$ cat config.mk
export PLATFORM = ihp-sg13g2
export DESIGN_NAME = motor_travel_ctrl
export DESIGN_NICKNAME = d
export VERILOG_FILES = /design/src/rtl/motor_pkg.sv /design/src/rtl/motor_cnt.sv /design/src/rtl/motor_travel_ctrl.sv
export SDC_FILE = /design/constraint.sdc
export NUM_CORES = 1
export LEC_CHECK = 0
export ABC_CLOCK_PERIOD_IN_PS = 1760
export BUFFER_PORTS_ARGS = -buffer_cell sg13g2_buf_2
export CAP_MARGIN = 20
export CORE_UTILIZATION = 50
export CTS_CLUSTER_SIZE = 4
export DETAILED_ROUTE_END_ITERATION = 10
export PLACE_DENSITY = 0.81
export SLEW_MARGIN = 15
export SYNTH_ARGS = -nofsm -noshare
export SYNTH_HDL_FRONTEND = slang
export SYNTH_SLANG_ARGS = --single-unit
$ cat constraint.sdc
create_clock -name clk -period 1.76 [get_ports clk]
set_clock_uncertainty 0.05 [all_clocks]
set_input_delay 0 -clock clk [delete_from_list [all_inputs] [get_ports clk]]
set_output_delay 0 -clock clk [all_outputs]
set_load 0.005 [all_outputs]
$ cat src/rtl/motor_pkg.sv
// Shared types and encodings for the motor travel controller.
// Includes the FSM state enum, the dir_req command codes and the fault_code values.
package motor_pkg;

  typedef enum logic [2:0] {
    ST_IDLE   = 3'd0,
    ST_RUN_UP = 3'd1,
    ST_RUN_DN = 3'd2,
    ST_DEAD   = 3'd3,
    ST_FAULT  = 3'd4
  } state_t;

  localparam logic [1:0] DIR_TOGGLE = 2'b00;
  localparam logic [1:0] DIR_UP     = 2'b01;
  localparam logic [1:0] DIR_DN     = 2'b10;

  localparam logic [1:0] FC_NONE   = 2'b00;
  localparam logic [1:0] FC_TMO    = 2'b01;
  localparam logic [1:0] FC_LIMITS = 2'b10;

  function automatic logic is_active(input state_t s);
    return (s == ST_RUN_UP) || (s == ST_RUN_DN) || (s == ST_DEAD);
  endfunction

endpackage

$ cat src/rtl/motor_cnt.sv
// Loadable saturating up-counter with a terminal-count flag.
// The controller shares one instance between run timeout and dead time.
module motor_cnt #(
  parameter int W = 8
) (
  input  logic         clk,
  input  logic         rst,
  input  logic         load,
  input  logic [W-1:0] load_val,
  input  logic         en,
  input  logic [W-1:0] term,
  output logic         tc
);

  logic [W-1:0] count;

  // Saturates at all-ones so a stuck enable can never wrap back below term.
  always_ff @(posedge clk) begin
    if (rst) begin
      count <= '0;
    end else if (load) begin
      count <= load_val;
    end else if (en && (count != '1)) begin
      count <= count + 1'b1;
    end
  end

  assign tc = (count >= term);

endmodule

$ cat src/rtl/motor_travel_ctrl.sv
// Up/down travel controller with end-stop sensing, run timeout and post-move dead time.
// All outputs are registered from the next state, so they line up with the state register.
module motor_travel_ctrl
  import motor_pkg::*;
#(
  parameter int TMO_CYC  = 1000,
  parameter int DEAD_CYC = 4,
  parameter int CNT_W    = $clog2(TMO_CYC + 1)
) (
  input  logic       clk,
  input  logic       rst,
  input  logic       activate,
  input  logic [1:0] dir_req,
  input  logic       up_limit,
  input  logic       dn_limit,
  input  logic       abort,
  input  logic       fault_clr,
  output logic       motor_up,
  output logic       motor_dn,
  output logic       busy,
  output logic       done,
  output logic       fault,
  output logic [1:0] fault_code
);

  // Widened so the dead-time terminal value always fits even for tiny timeouts.
  localparam int CW = (CNT_W > 8) ? CNT_W : 8;
  localparam logic [CW-1:0] TMO_TERM  = CW'(TMO_CYC - 1);
  localparam logic [CW-1:0] DEAD_TERM = CW'(DEAD_CYC - 1);

  state_t      state, next_state;
  logic [1:0]  cause;
  logic        done_set;
  logic        target;
  logic        cnt_load, cnt_en, cnt_tc;
  logic [CW-1:0] cnt_term;
  logic        motor_up_nx, motor_dn_nx, busy_nx, done_nx, fault_nx;
  logic [1:0]  fault_code_nx;

  assign cnt_term = (state == ST_DEAD) ? DEAD_TERM : TMO_TERM;
  assign cnt_en   = is_active(state);
  assign cnt_load = is_active(next_state) && (next_state != state);

  motor_cnt #(.W(CW)) u_cnt (
    .clk      (clk),
    .rst      (rst),
    .load     (cnt_load),
    .load_val ('0),
    .en       (cnt_en),
    .term     (cnt_term),
    .tc       (cnt_tc)
  );

  always_ff @(posedge clk) begin
    if (rst) begin
      state      <= ST_IDLE;
      motor_up   <= 1'b0;
      motor_dn   <= 1'b0;
      busy       <= 1'b0;
      done       <= 1'b0;
      fault      <= 1'b0;
      fault_code <= FC_NONE;
    end else begin
      state      <= next_state;
      motor_up   <= motor_up_nx;
      motor_dn   <= motor_dn_nx;
      busy       <= busy_nx;
      done       <= done_nx;
      fault      <= fault_nx;
      fault_code <= fault_code_nx;
    end
  end

  // Run priority: both limits, then target limit, then abort, then timeout.
  always_comb begin
    next_state = state;
    cause      = FC_NONE;
    done_set   = 1'b0;
    target     = 1'b0;
    case (state)
      ST_IDLE: begin
        if (activate && (dir_req != 2'b11)) begin
          if (up_limit && dn_limit) begin
            next_state = ST_FAULT;
            cause      = FC_LIMITS;
          end else begin
            case (dir_req)
              DIR_TOGGLE: next_state = up_limit ? ST_RUN_DN : ST_RUN_UP;
              DIR_UP: begin
                if (up_limit) done_set = 1'b1;
                else          next_state = ST_RUN_UP;
              end
              DIR_DN: begin
                if (dn_limit) done_set = 1'b1;
                else          next_state = ST_RUN_DN;
              end
              default: next_state = state;
            endcase
          end
        end
      end
      ST_RUN_UP, ST_RUN_DN: begin
        target = (state == ST_RUN_UP) ? up_limit : dn_limit;
        if (up_limit && dn_limit) begin
          next_state = ST_FAULT;
          cause      = FC_LIMITS;
        end else if (target) begin
          next_state = ST_DEAD;
          done_set   = 1'b1;
        end else if (abort) begin
          next_state = ST_DEAD;
        end else if (cnt_tc) begin
          next_state = ST_FAULT;
          cause      = FC_TMO;
        end
      end
      ST_DEAD: begin
        if (cnt_tc) next_state = ST_IDLE;
      end
      ST_FAULT: begin
        if (fault_clr) next_state = ST_IDLE;
      end
      default: begin
        next_state = ST_FAULT;
        cause      = FC_TMO;
      end
    endcase
  end

  always_comb begin
    motor_up_nx   = (next_state == ST_RUN_UP);
    motor_dn_nx   = (next_state == ST_RUN_DN);
    busy_nx       = is_active(next_state);
    done_nx       = done_set;
    fault_nx      = (next_state == ST_FAULT);
    fault_code_nx = FC_NONE;
    if (next_state == ST_FAULT) begin
      fault_code_nx = (state == ST_FAULT) ? fault_code : cause;
    end
  end

endmodule

# --- Word-level counts from Yosys, hierarchy flattened ---
# Index checks and enable logic that the tools add are counted.
word_totals:
  ramBits: 0
  latchBits: 0
  word_cells: 68
  mem_bits_ro: 0
  out_inout_bits: 7
  register_bits: 20
  n_memories: 0
op_classes:
  n_mul: 0
  add_sub_neg: 1
  n_div: 0
  shifts: 0
  mux: 30
  reduce_logical: 14
  bitwise_logic: 1
  n_eq_ne: 13
  n_lt_le_gt_ge: 1
op_table:
  columns: ["operator", "n"]
  rows:
  - ["$mux W3", 10]
  - ["$eq A3 B2 Y1 const B", 4]
  - ["$pmux W3 S4", 1]
  - ["$add A10 B1 Y10 const B", 1]
  - ["$ge A10 B10 Y1", 1]
  - ["$mux W1", 10]
  - ["$mux W10", 1]
  - ["$ne A10 B10 Y1 const B", 1]
  - ["$pmux W3 S3", 1]
  - ["$mux W2", 4]
  - ["$reduce_or A2 Y1", 4]
  - ["$eq A3 B1 Y1 const B", 2]
  - ["$eq A3 B3 Y1 const B", 2]
  - ["$pmux W2 S3", 1]
  - ["$logic_and A1 B1 Y1", 4]
  - ["$logic_or A1 B1 Y1", 4]
  - ["$pmux W1 S2", 2]
  - ["$logic_not A3 Y1", 1]
  - ["$ne A3 B3 Y1", 1]
  - ["$eq A2 B1 Y1 const B", 1]
  - ["$eq A2 B2 Y1 const B", 1]
  - ["$logic_not A2 Y1", 1]
  - ["$ne A2 B2 Y1 const B", 1]
  - ["$not A1 Y1", 1]

# --- Depth between registers and ports, before layout ---
# Gate-level depths: netlist (run 1).
logic_depth:
  ltp_word: 13
  ltp_mapped: 9
  mapped_depth_nobuf: 6

# --- Modules after synthesis ---
# Synthesis (run 1) repeated with hierarchy kept, for this count alone.
hier_totals:
  hier_cells: 201
  hier_area_um2: 2681.5
modules_own_cells:
  columns: ["mod", "seq_area_each_um2", "area_per_inst_um2", "cells_per_inst", "n_inst"]
  rows:
  - ["motor_cnt", 489.9, 1417.0, 108, 1]
  - ["motor_travel_ctrl", 440.9, 1264.5, 93, 1]

# --- Least setup slack after synthesis (run 1) ---
# Ideal clock, no wire load.
synth_path:
  path_type: "register to register"
  startpoint: "register state[1]"
  endpoint: "register u_cnt.count[2]"
  synth_period_minus_slack_ns: 1.298
  stages_incl_launch_ff: 9
  slack_ns: 0.462
  n_path_buf: 2
  arrival_ns: 1.110
  cell_sequence: "dfrbpq_1 -> buf_16 -> nand3b_1 -> a21oi_2 -> nor4_2 -> or2_1 -> nand4_1 -> buf_4 -> a221oi_1"
synth_between:
  elab_chain_len: 13
  word_cells_on_any_way: 32
synth_lines:
  columns: ["item", "line", "source"]
  rows:
  - ["from (decl)", "motor_travel_ctrl.sv:31", "state_t state, next_state;"]
  - ["from (signal assigned)", "motor_travel_ctrl.sv:64", "state <= next_state;"]
  - ["$eq A3 B2 Y1", "motor_pkg.sv:22, motor_travel_ctrl.sv:40, motor_travel_ctrl.sv:80", null]
  - ["$mux W10", "motor_travel_ctrl.sv:40", "assign cnt_term = (state == ST_DEAD) ? DEAD_TERM : TMO_TERM;"]
  - ["$ge A10 B10 Y1", "motor_cnt.sv:28", "assign tc = (count >= term);"]
  - ["$mux W3", "motor_travel_ctrl.sv:112", "end else if (cnt_tc) begin"]
  - ["$mux W3", "motor_travel_ctrl.sv:110", "end else if (abort) begin"]
  - ["$mux W3", "motor_travel_ctrl.sv:107", "end else if (target) begin"]
  - ["$mux W3", "motor_travel_ctrl.sv:104", "if (up_limit && dn_limit) begin"]
  - ["$pmux W3 S4", "motor_travel_ctrl.sv:80", "case (state)"]
  - ["$eq A3 B1 Y1 / $eq A3 B2 Y1 (equally long branches)", "motor_pkg.sv:22", "return (s == ST_RUN_UP) || (s == ST_RUN_DN) || (s == ST_DEAD);"]
  - ["$logic_or A1 B1 Y1 (2 in a row)", "motor_pkg.sv:22", null]
  - ["$logic_and A1 B1 Y1", "motor_travel_ctrl.sv:42", "assign cnt_load = is_active(next_state) && (next_state != state);"]
  - ["$reduce_or A2 Y1 (no line)", null, null]
  - ["to (signal assigned)", "motor_cnt.sv:22", "count <= load_val;"]
  - ["to (signal assigned)", "motor_cnt.sv:24", "count <= count + 1'b1;"]
  - ["to (decl)", "motor_cnt.sv:15", "logic [W-1:0] count;"]
# Parallel ways exist; a longest one is shown, timed or not.
# A chain may end at the register's enable or synchronous reset.

==> results of run 1 <==
## flip-flops by register name, summed over array words and instances (netlist names)
register     count
busy             1
state            2
motor_up         1
fault_code       2
fault            1
done             1
u_cnt.count     10
motor_dn         1
## per-layer routing
layer   up-vias  wire length, um
Metal1      679                -
Metal2      612             2560
Metal3       36             1790
Metal4        0              132
Metal5        -                0
## how the worst max path moves through the flow
stage                     depth (start not counted)              to
after floorplan                                   8  u_cnt.count[2]
after global placement                            8  u_cnt.count[9]
after detailed placement                          8  u_cnt.count[6]
after CTS                                         8  u_cnt.count[6]
after global routing                              8  u_cnt.count[6]
final                                             8  u_cnt.count[6]
## power groups by stage
stage | logic [mW] | registers [mW] | clock network [mW]
floorplan | 0.318 | 0.686 | 0
global placement | 0.317 | 0.691 | 0
detailed placement | 0.328 | 0.693 | 0
CTS | 0.334 | 0.686 | 0.217
global route | 0.390 | 0.692 | 0.237
finish | 0.351 | 0.686 | 0.212
## critical path, cell delays in order (launching register included)
cell and delay, ns:
dfrbpq_1 0.24, buf_1 0.14, nand2b_1 0.12, nor4_1 0.07, nor3_1 0.17, nor2b_2 0.19, nand3_1 0.24, buf_1 0.18
a21oi_1 0.09
## logic make-up after synthesis
kind of cell | Yosys count | synth area share, %
simple gates | 83 | 33.6
mux | 1 | 0.719
xor+xnor | 1 | 0.575
buf+inv | 16 | 10.4
compound gates | 44 | 17.5
other cells | 1 | 0.288
flops | 19 | 36.9
## area by class of cell
| cell class | instances | area (um2) |
|---|---|---|
| Fill cell | 280 | 2030 |
| Multi-Input combinational cell | 129 | 1320 |
| Sequential cell | 19 | 931 |
| Timing Repair Buffer | 31 | 272 |
| Tie cell | 19 | 138 |
| Clock buffer | 5 | 72.6 |
| Inverter | 6 | 32.7 |
| Clock inverter | 1 | 5.44 |
## repair_timing
action / in CTS / in global routing
resized for setup: 0 / 0
setup endpoints to repair: 0 / 10
hold endpoints to repair: 4 / 0
setup buffers: 0 / 2
hold buffers: 1 / 0
## cell usage in the layout (no fill, tap or decap), types with 2 or more instances in the layout
| cell | Yosys | routed |
|---|---|---|
| a21o_1 | 2 | 2 |
| a21oi_1 | 22 | 22 |
| a21oi_2 | 2 | 2 |
| a221oi_1 | 3 | 3 |
| a22oi_1 | 4 | 4 |
| and2_1 | 5 | 5 |
| and4_1 | 2 | 2 |
| buf_1 | 0 | 12 |
| buf_2 | 0 | 17 |
| buf_4 | 3 | 6 |
| dfrbpq_1 | 19 | 19 |
| inv_1 | 6 | 7 |
| nand2_1 | 8 | 8 |
| nand2b_1 | 4 | 4 |
| nand3_1 | 10 | 10 |
| nand3b_1 | 7 | 7 |
| nor2_1 | 8 | 8 |
| nor2b_1 | 6 | 6 |
| nor3_1 | 9 | 9 |
| nor4_1 | 3 | 3 |
| nor4_2 | 4 | 4 |
| o21ai_1 | 11 | 11 |
| or2_1 | 7 | 7 |
| or2_2 | 4 | 4 |
| or3_1 | 2 | 2 |
| tiehi | 1 | 19 |
## stage by stage
stage	power, mW	setup slack (ns)	cells	utilization [%]
after floorplan	1.00	0.462	183	-
after global placement	1.01	0.182	201	55.4
after detailed placement	1.02	0.122	201	55.4
after CTS	1.24	0.0656	208	57.3
after global routing	1.32	0.00676	210	57.8
final	1.25	0.140	210	57.8
==> run metrics, run 1 <==
Metal3 layer usage reported by global route under 10%; FMAX 0.617 GHz; Seq/Total Area, Yosys 36.9%; first-pass GRT wire length between 7000 and 8000 um; Ys Warns 1; ANT nets after route 0; Worst setup EP type flip-flop; Die Area around 0.011 mm2; IO Count 16; Worst-path clk slew around 0.050 ns; design area 0.00277 mm2; WHS Path Cells 4; LEAKAGE approximately 140 nW; Worst R2R Path Depth 8; well tap count 0; Switching Fraction a little over a quarter; initial antenna violation count 0; Flop pwr share between 50% and 60%; Die W between 100 and 150 um; Port Buffer Count 15; Worst EP required between 1.5 and 2 ns; Min-Delay Endpoint fault_code[0]; share of layout cells above drive strength 1 16.7%; Fin Setup TNS 0 ns; largest net degree at the start of global routing 9; type of the worst setup path flip-flop to flip-flop; top-count cell post-synth a21oi_1; average routed wire per standard cell about 21 um; RR Endpoint u_cnt.count[6]; switching power about 330 uW; FF-to-FF setup slack around 0.14 ns; min-delay src abort; Metal2 usage 17.0%; Max Cap Viol 0; GRT Resource Usage Total a little under 6%; total clock sinks 19; top post-synthesis cells by count 22 x a21oi_1, 19 x dfrbpq_1, 11 x o21ai_1; starting density of the core between 50% and 60%; endpoints failing setup 0; Final #Nets 220; Max Fanout on Critical Path 7; share of the synthesized area in the top cell type a little under two fifths; #FFs+latches synth 19; max-fanout violation count 0; root buffer cell buf_4; PwrDens ~450 mW/mm2; Comb pwr share approximately 28%; CTS HTree Levels 2; clock power share between 15 and 20%; vias in the first global route between 1,000 and 1,500; prevailing post-synth register cell dfrbpq_1; Yosys cell types 32; Syn Inst Count roughly 170; slew at the pin with the worst max-slew slack 0.274 ns; final wirelength 4480 um; final worst path period need 1.62 ns; Die Ht between 100 and 150 um; critical path launch point type flip-flop; Cell Int Power roughly 920 uW; # rows 18; Area contributors post-synth dfrbpq_1 37%, a21oi_1 7.9%, buf_8 5.6%, o21ai_1 4.0%, nand3_1 3.6%; Worst IR Drop VDD ~5.2 mV; final slew viol count 0; global route hottest layer Metal2; final hold slack 0.0715 ns; DP HPWL around 3400 um; final period utilization a little over 90%; Worst Hold Class primary input to flip-flop; DRT Pass-1 Iters 4; GR Layer Usage Metal4 less than 1%; GP Congestion 0.460; vias about 1,300; core box area slightly below 0.005 mm2; final hold violation count 0; GRT overflow 0; DRC Markers 0; initial DRC count 81; Critical R2R Launch fault; CTS buffer count 5; average size of a mapped cell 15.3 um2; Layout area overhead 9.92%; Worst-Skew Late Latency 0.19 ns; run status finished, final reports clean; maximum clock insertion buffer count 2; RSZ-0062 raised after global routing false; cell area after synthesis about 0.0025 mm2; TritonCTS clock tree built; Worst slew margin 89.1%; placed inst area between 0.002 and 0.003 mm2; Worst setup startpoint fault; vias per inst approximately 6.3; WP data arrival between 1.5 and 2 ns; dominant cell type by area after synthesis dfrbpq_1; Ant. Diodes 0
(Power assumes the default switching activity.)
==> run 2, diff against run 1 <==
Settings changed: CORE_MARGIN from default to 22, PLACE_DENSITY 0.81 to 0.7.
==> run 2 against run 1 <==
Register-to-register slack barely moved. Setup slack improved by 0.010 ns. Power fell by 1.6%. Sequential share of layout area rose by 0.088 points. Critical endpoint is now u_cnt.count[9]. Largest cell class unchanged.
==> run metrics, run 2 (same netlist as run 1, synthesis figures left out) <==
run status finished, final reports clean (unchanged); final wirelength 4360 um (was 4480 um); Critical R2R Launch state[1] (was fault); core box area 0.00480 mm2 (unchanged); Port Buffer Count 15 (unchanged); WP data arrival 1.62 ns (was 1.63 ns); CTS buffer count 5 (unchanged); initial antenna violation count 0 (unchanged); final worst path period need 1.61 ns (was 1.62 ns); CP max stage delay 0.25 ns (was 0.24 ns); Worst Hold Class primary input to flip-flop (unchanged); critical path cell sequence buf_1 -> nand3b_1 -> a21oi_2 -> nor3_1 -> nor2b_2 -> nand3_1 -> buf_1 -> a22oi_1 (was buf_1 -> nand2b_1 -> nor4_1 -> nor3_1 -> nor2b_2 -> nand3_1 -> buf_1 -> a21oi_1); Die W 115 um (was 106 um); Top reg by flops u_cnt.count (unchanged); final hold violation count 0 (unchanged); starting density of the core 52.6% (unchanged); Largest regs u_cnt.count x10, fault_code x2, state x2 (unchanged); IO Count 16 (unchanged); Die Area 0.0132 mm2 (was 0.0112 mm2); PwrDens 444 mW/mm2 (was 450 mW/mm2); CP most frequent cell buf_1 (unchanged); final hold slack 0.0586 ns (was 0.0715 ns); Worst R2R Path Depth 8 (unchanged); DRC Markers 0 (unchanged); ANT nets after route 0 (unchanged); vias per inst 5.99 (was 6.32); most common cell after layout, fill and taps aside a21oi_1 (unchanged); first-pass GRT wire length 7340 um (was 7520 um); max-fanout violation count 0 (unchanged); final slew viol count 0 (unchanged); GR Layer Usage Metal4 0% (was 0.132%); min-delay src abort (unchanged); total clock sinks 19 (unchanged); Final #Nets 220 (unchanged); largest net degree at the start of global routing 9 (unchanged); slew at the pin with the worst max-slew slack 0.265 ns (was 0.274 ns); Ant. Diodes 0 (unchanged); FF-to-FF setup slack 0.15 ns (was 0.14 ns); Largest register FFs 10 (unchanged); Worst slew margin 89.4% (was 89.1%); most frequent cells in the layout 22 x a21oi_1, 19 x dfrbpq_1, 19 x tiehi (unchanged); Post-Layout Cell Count 210 (unchanged); Worst IR Drop VDD 3.06 mV (was 5.22 mV); maximum clock insertion buffer count 2 (unchanged); share of layout cells above drive strength 1 16.2% (was 16.7%); initial DRC count 57 (was 81); Metal2 usage 13.1% (was 17.0%); global route hottest layer Metal2 (unchanged); TritonCTS clock tree built (unchanged); endpoints failing setup 0 (unchanged); GRT Resource Usage Total 5.13% (was 5.97%); vias 1,257 (was 1,327); crit path buf inv count 2 (unchanged); Min-Delay Endpoint fault_code[0] (unchanged); area occupied by multi-input gates 0.00132 mm2 (unchanged); Slowest-stage cell, CP nand3_1 (was dfrbpq_1); GRT overflow 0 (unchanged); Die Ht 115 um (was 106 um); DRT Pass-1 Iters 4 (unchanged); setup slack after layout 0.150 ns (was 0.140 ns); final period utilization 91.5% (was 92.1%); critical path launch point type flip-flop (unchanged); well tap count 0 (unchanged); GP Congestion 0.504 (was 0.460); Reg area 931 um2 (unchanged); Worst-Skew Late Latency 0.19 ns (about the same); minimum setup slack after placement 0.167 ns (was 0.122 ns); Worst setup EP type flip-flop (unchanged); Max Fanout on Critical Path 8 (was 7); FILL cells 291 (was 280); Worst-path clk slew 0.04 ns (was 0.05 ns); root buffer cell buf_4 (unchanged); WHS Path Cells 4 (unchanged); DP HPWL 3490 um (was 3440 um); Worst EP required 1.77 ns (about the same); LEAKAGE 134 nW (was 135 nW); vias in the first global route 1,231 (was 1,271); CTS HTree Levels 2 (unchanged); dpl cells 200 (was 201); average routed wire per standard cell 20.8 um (was 21.3 um); FMAX 0.621 GHz (was 0.617 GHz); Largest delay share family, worst path simple AND/OR/NAND/NOR gates (unchanged); # rows 18 (unchanged); RR Endpoint u_cnt.count[9] (was u_cnt.count[6]); Max Cap Viol 0 (unchanged); Layout area overhead 9.63% (was 9.92%); Metal3 layer usage reported by global route 8.06% (was 7.95%); type of the worst setup path flip-flop to flip-flop (unchanged)
-- run 2: timing repair --
action                                  in CTS  in global routing
resized for setup                            0                  0
endpoints found under the hold margin        4                  0
endpoints found under the setup margin       0                  2
hold buffers                                 1                  0
setup buffers                                0                  3
-- run 2: worst max path at each step --
stage | startpoint | end | slack, ns | cells past startpoint
after global placement | fault | u_cnt.count[1] | 0.21 | 8
after CTS | fault | u_cnt.count[1] | 0.14 | 8
after detailed placement | fault | u_cnt.count[1] | 0.17 | 8
after floorplan | state[1] | u_cnt.count[2] | 0.46 | 8
final | state[1] | u_cnt.count[9] | 0.15 | 8
after global routing | fault | u_cnt.count[1] | -0.003 | 8
-- run 2: final cells by class --
class	instances	share of cell area, %
clock inverter	1	0.197
inverter	6	1.18
tie	19	4.98
sequential	19	33.6
timing repair buffer	31	9.57
multi-input combinational	129	47.8
clock buffer	5	2.62
-- run 2: per-stage QoR --
step / area [um2] / total power, mW / setup TNS, ns / util [%]
after global routing: 2770 / 1.30 / -0.00294 / 57.6
after floorplan: 2650 / 1.00 / 0 / -
final: 2770 / 1.23 / 0 / 57.6
after detailed placement: 2650 / 1.02 / 0 / 55.2
after CTS: 2750 / 1.23 / 0 / 57.2
after global placement: 2650 / 1.01 / 0 / 55.2
-- run 2: power by group --
part	switching (mW)	total [mW]	internal [mW]
registers	0.0234	0.683	0.660
clock network	0.0965	0.203	0.106
logic	0.196	0.342	0.146
-- run 2: layer usage --
layer | wire, um | vias up
Metal1 | - | 677
Metal2 | 2300 | 562
Metal3 | 1980 | 18
Metal4 | 75 | 0
Metal5 | 0 | -
-- run 2: worst reg2reg max path, stage by stage (launching register included) --
cell	delay [ns]
dfrbpq_1	0.20
buf_1	0.15
nand3b_1	0.11
a21oi_2	0.08
nor3_1	0.20
nor2b_2	0.18
nand3_1	0.25
buf_1	0.17
a22oi_1	0.09
==> run 3, diff against run 2 <==
Settings changed: ABC_CLOCK_PERIOD_IN_PS 1760 to 1550, CORE_UTILIZATION 50 to 59, PLACE_DENSITY 0.7 to 0.81.
Clock period 1.76 ns to 1.55 ns, I/O delays scaled along.
==> run 3 against run 2 <==
Worst hold slack improved by 0.00070 ns. Register-to-register slack worse by 0.09 ns. Sequential share of layout area is 0.86 points lower. Critical path depth up 1. Critical path type unchanged.
==> run metrics, run 3 (same netlist as run 1, synthesis figures left out) <==
run status finished, final reports clean (unchanged); first-pass GRT wire length 7690 um (was 7340 um); Worst IR Drop VDD 5.61 mV (was 3.06 mV); TritonCTS clock tree built (unchanged); area occupied by multi-input gates 0.00134 mm2 (was 0.00132 mm2); critical path cell sequence buf_1 -> or2_2 -> nor4_1 -> nor3_1 -> nor2b_2 -> nand3_1 -> buf_1 -> buf_1 -> a21oi_1 (was buf_1 -> nand3b_1 -> a21oi_2 -> nor3_1 -> nor2b_2 -> nand3_1 -> buf_1 -> a22oi_1); vias per inst 6.12 (was 5.99); Worst EP required 1.57 ns (was 1.77 ns); core box area 0.00419 mm2 (was 0.00480 mm2); WP data arrival 1.51 ns (was 1.62 ns); Layout area overhead 13.4% (was 9.63%); DP HPWL 3680 um (was 3490 um); most frequent cells in the layout 23 x buf_2, 22 x buf_1, 21 x a21oi_1 (was 22 x a21oi_1, 19 x dfrbpq_1, 19 x tiehi); root buffer cell buf_2 (was buf_4); Die Ht 109 um (was 115 um); Largest delay share family, worst path simple AND/OR/NAND/NOR gates (unchanged); Die Area 0.0120 mm2 (was 0.0132 mm2); Slowest-stage cell, CP nor4_1 (was nand3_1); final slew viol count 0 (unchanged); Worst-Skew Late Latency 0.20 ns (was 0.19 ns); CP max stage delay 0.28 ns (was 0.25 ns); Detail Route Metal4 WL 233 um (was 75 um); GP Congestion 0.508 (was 0.504); Port Buffer Count 15 (unchanged); Final #Nets 231 (was 220); wire length on Metal2 2390 um (was 2300 um); most common cell after layout, fill and taps aside buf_2 (was a21oi_1); LEAKAGE 93.5 nW (was 134 nW); Worst setup EP type flip-flop (unchanged); DRT Pass-1 Iters 4 (unchanged); share of layout cells above drive strength 1 19.0% (was 16.2%); max-fanout violation count 0 (unchanged); Largest register FFs 10 (unchanged); Max Cap Viol 0 (unchanged); final wirelength 4630 um (was 4360 um); starting density of the core 60.2% (was 52.6%); CTS buffer count 5 (unchanged); # rows 17 (was 18); slew at the pin with the worst max-slew slack 0.299 ns (was 0.265 ns); Ant. Diodes 0 (unchanged); setup slack after layout 0.0620 ns (was 0.150 ns); initial DRC count 95 (was 57); FMAX 0.672 GHz (was 0.621 GHz); Die W 109 um (was 115 um); initial antenna violation count 0 (unchanged); GRT Resource Usage Total 5.73% (was 5.13%); Top reg by flops u_cnt.count (unchanged); final hold slack 0.0593 ns (was 0.0586 ns); Metal3 WL 1970 um (was 1980 um); Worst-path clk slew 0.07 ns (was 0.04 ns); endpoints failing setup 0 (unchanged); Max Fanout on Critical Path 7 (was 8); GRT overflow 0 (unchanged); final hold violation count 0 (unchanged); CTS HTree Levels 2 (unchanged); vias in the first global route 1,300 (was 1,231); CP most frequent cell buf_1 (unchanged); critical path launch point type flip-flop (unchanged); Worst slew margin 88.1% (was 89.4%); Worst Hold Class primary input to flip-flop (unchanged); largest net degree at the start of global routing 9 (unchanged); final period utilization 96.0% (was 91.5%); ANT nets after route 0 (unchanged); Largest regs u_cnt.count x10, fault_code x2, state x2 (unchanged); DRC Markers 0 (unchanged); average routed wire per standard cell 20.9 um (was 20.8 um); Reg area 938 um2 (was 931 um2); type of the worst setup path flip-flop to flip-flop (unchanged); crit path buf inv count 3 (was 2); minimum setup slack after placement 0.0374 ns (was 0.167 ns); IO Count 16 (unchanged); maximum clock insertion buffer count 2 (unchanged); well tap count 0 (unchanged); total clock sinks 19 (unchanged); final worst path period need 1.49 ns (was 1.61 ns); vias 1,352 (was 1,257); FILL cells 224 (was 291); PwrDens 484 mW/mm2 (was 444 mW/mm2)
[run 3: layout make-up]
cell class                      count  share of cell area [%]
Clock buffer                        5                    1.59
Clock inverter                      1                   0.190
Inverter                            6                    1.14
Multi-Input combinational cell    129                    46.8
Sequential cell                    19                    32.8
Tie cell                           19                    4.82
Timing Repair Buffer               42                    12.7
[run 3: what timing repair did]
action                                  CTS  global route
resized for setup                         1             6
cloned                                    0             0
hold buffers                              1             0
hold endpoints to repair                  4             0
pin swaps                                 0             3
endpoints found under the setup margin    1            10
setup buffers                             0             4
[run 3: worst min-delay path: stages]
cell,delay [ns]
buf_2,0.10
nor3_1,0.06
a21oi_1,0.09
nor3_1,0.04
[run 3: metrics by stage]
step                      TNS (ns)  total power [mW]  cell area [um2]  utilization [%]  cells
after global placement           0              1.17             2740             65.3    210
after floorplan                  0              1.14             2650                -    183
after detailed placement         0              1.19             2740             65.3    210
after global routing        -0.302              1.47             2860             68.2    221
after CTS                        0              1.37             2810             66.9    217
final                            0              1.39             2860             68.2    221
[run 3: layer usage]
metal   global-route usage (%)  share of wire [%]  vias to the layer above
Metal5                       0               0.71                        -
Metal4                       0                5.0                        5
Metal3                    8.45                 43                       44
Metal2                    15.4                 52                      603
Metal1                       -                  -                      700
[run 3: worst paths after layout]
path / endpoint / cells past startpoint / slack (ns) / start
setup / recovery: u_cnt.count[6] / 9 / 0.06 / state[1]
setup reg to reg: u_cnt.count[6] / 9 / 0.06 / state[1]
hold reg to reg: fault_code[1] / 2 / 0.26 / fault_code[1]
hold / removal: fault_code[0] / 4 / 0.06 / abort
[run 3: power by group]
group / switching, mW / internal [mW]
Combinational: 0.234 / 0.195
Sequential: 0.0323 / 0.749
Clock: 0.109 / 0.0662
Total: 0.375 / 1.01
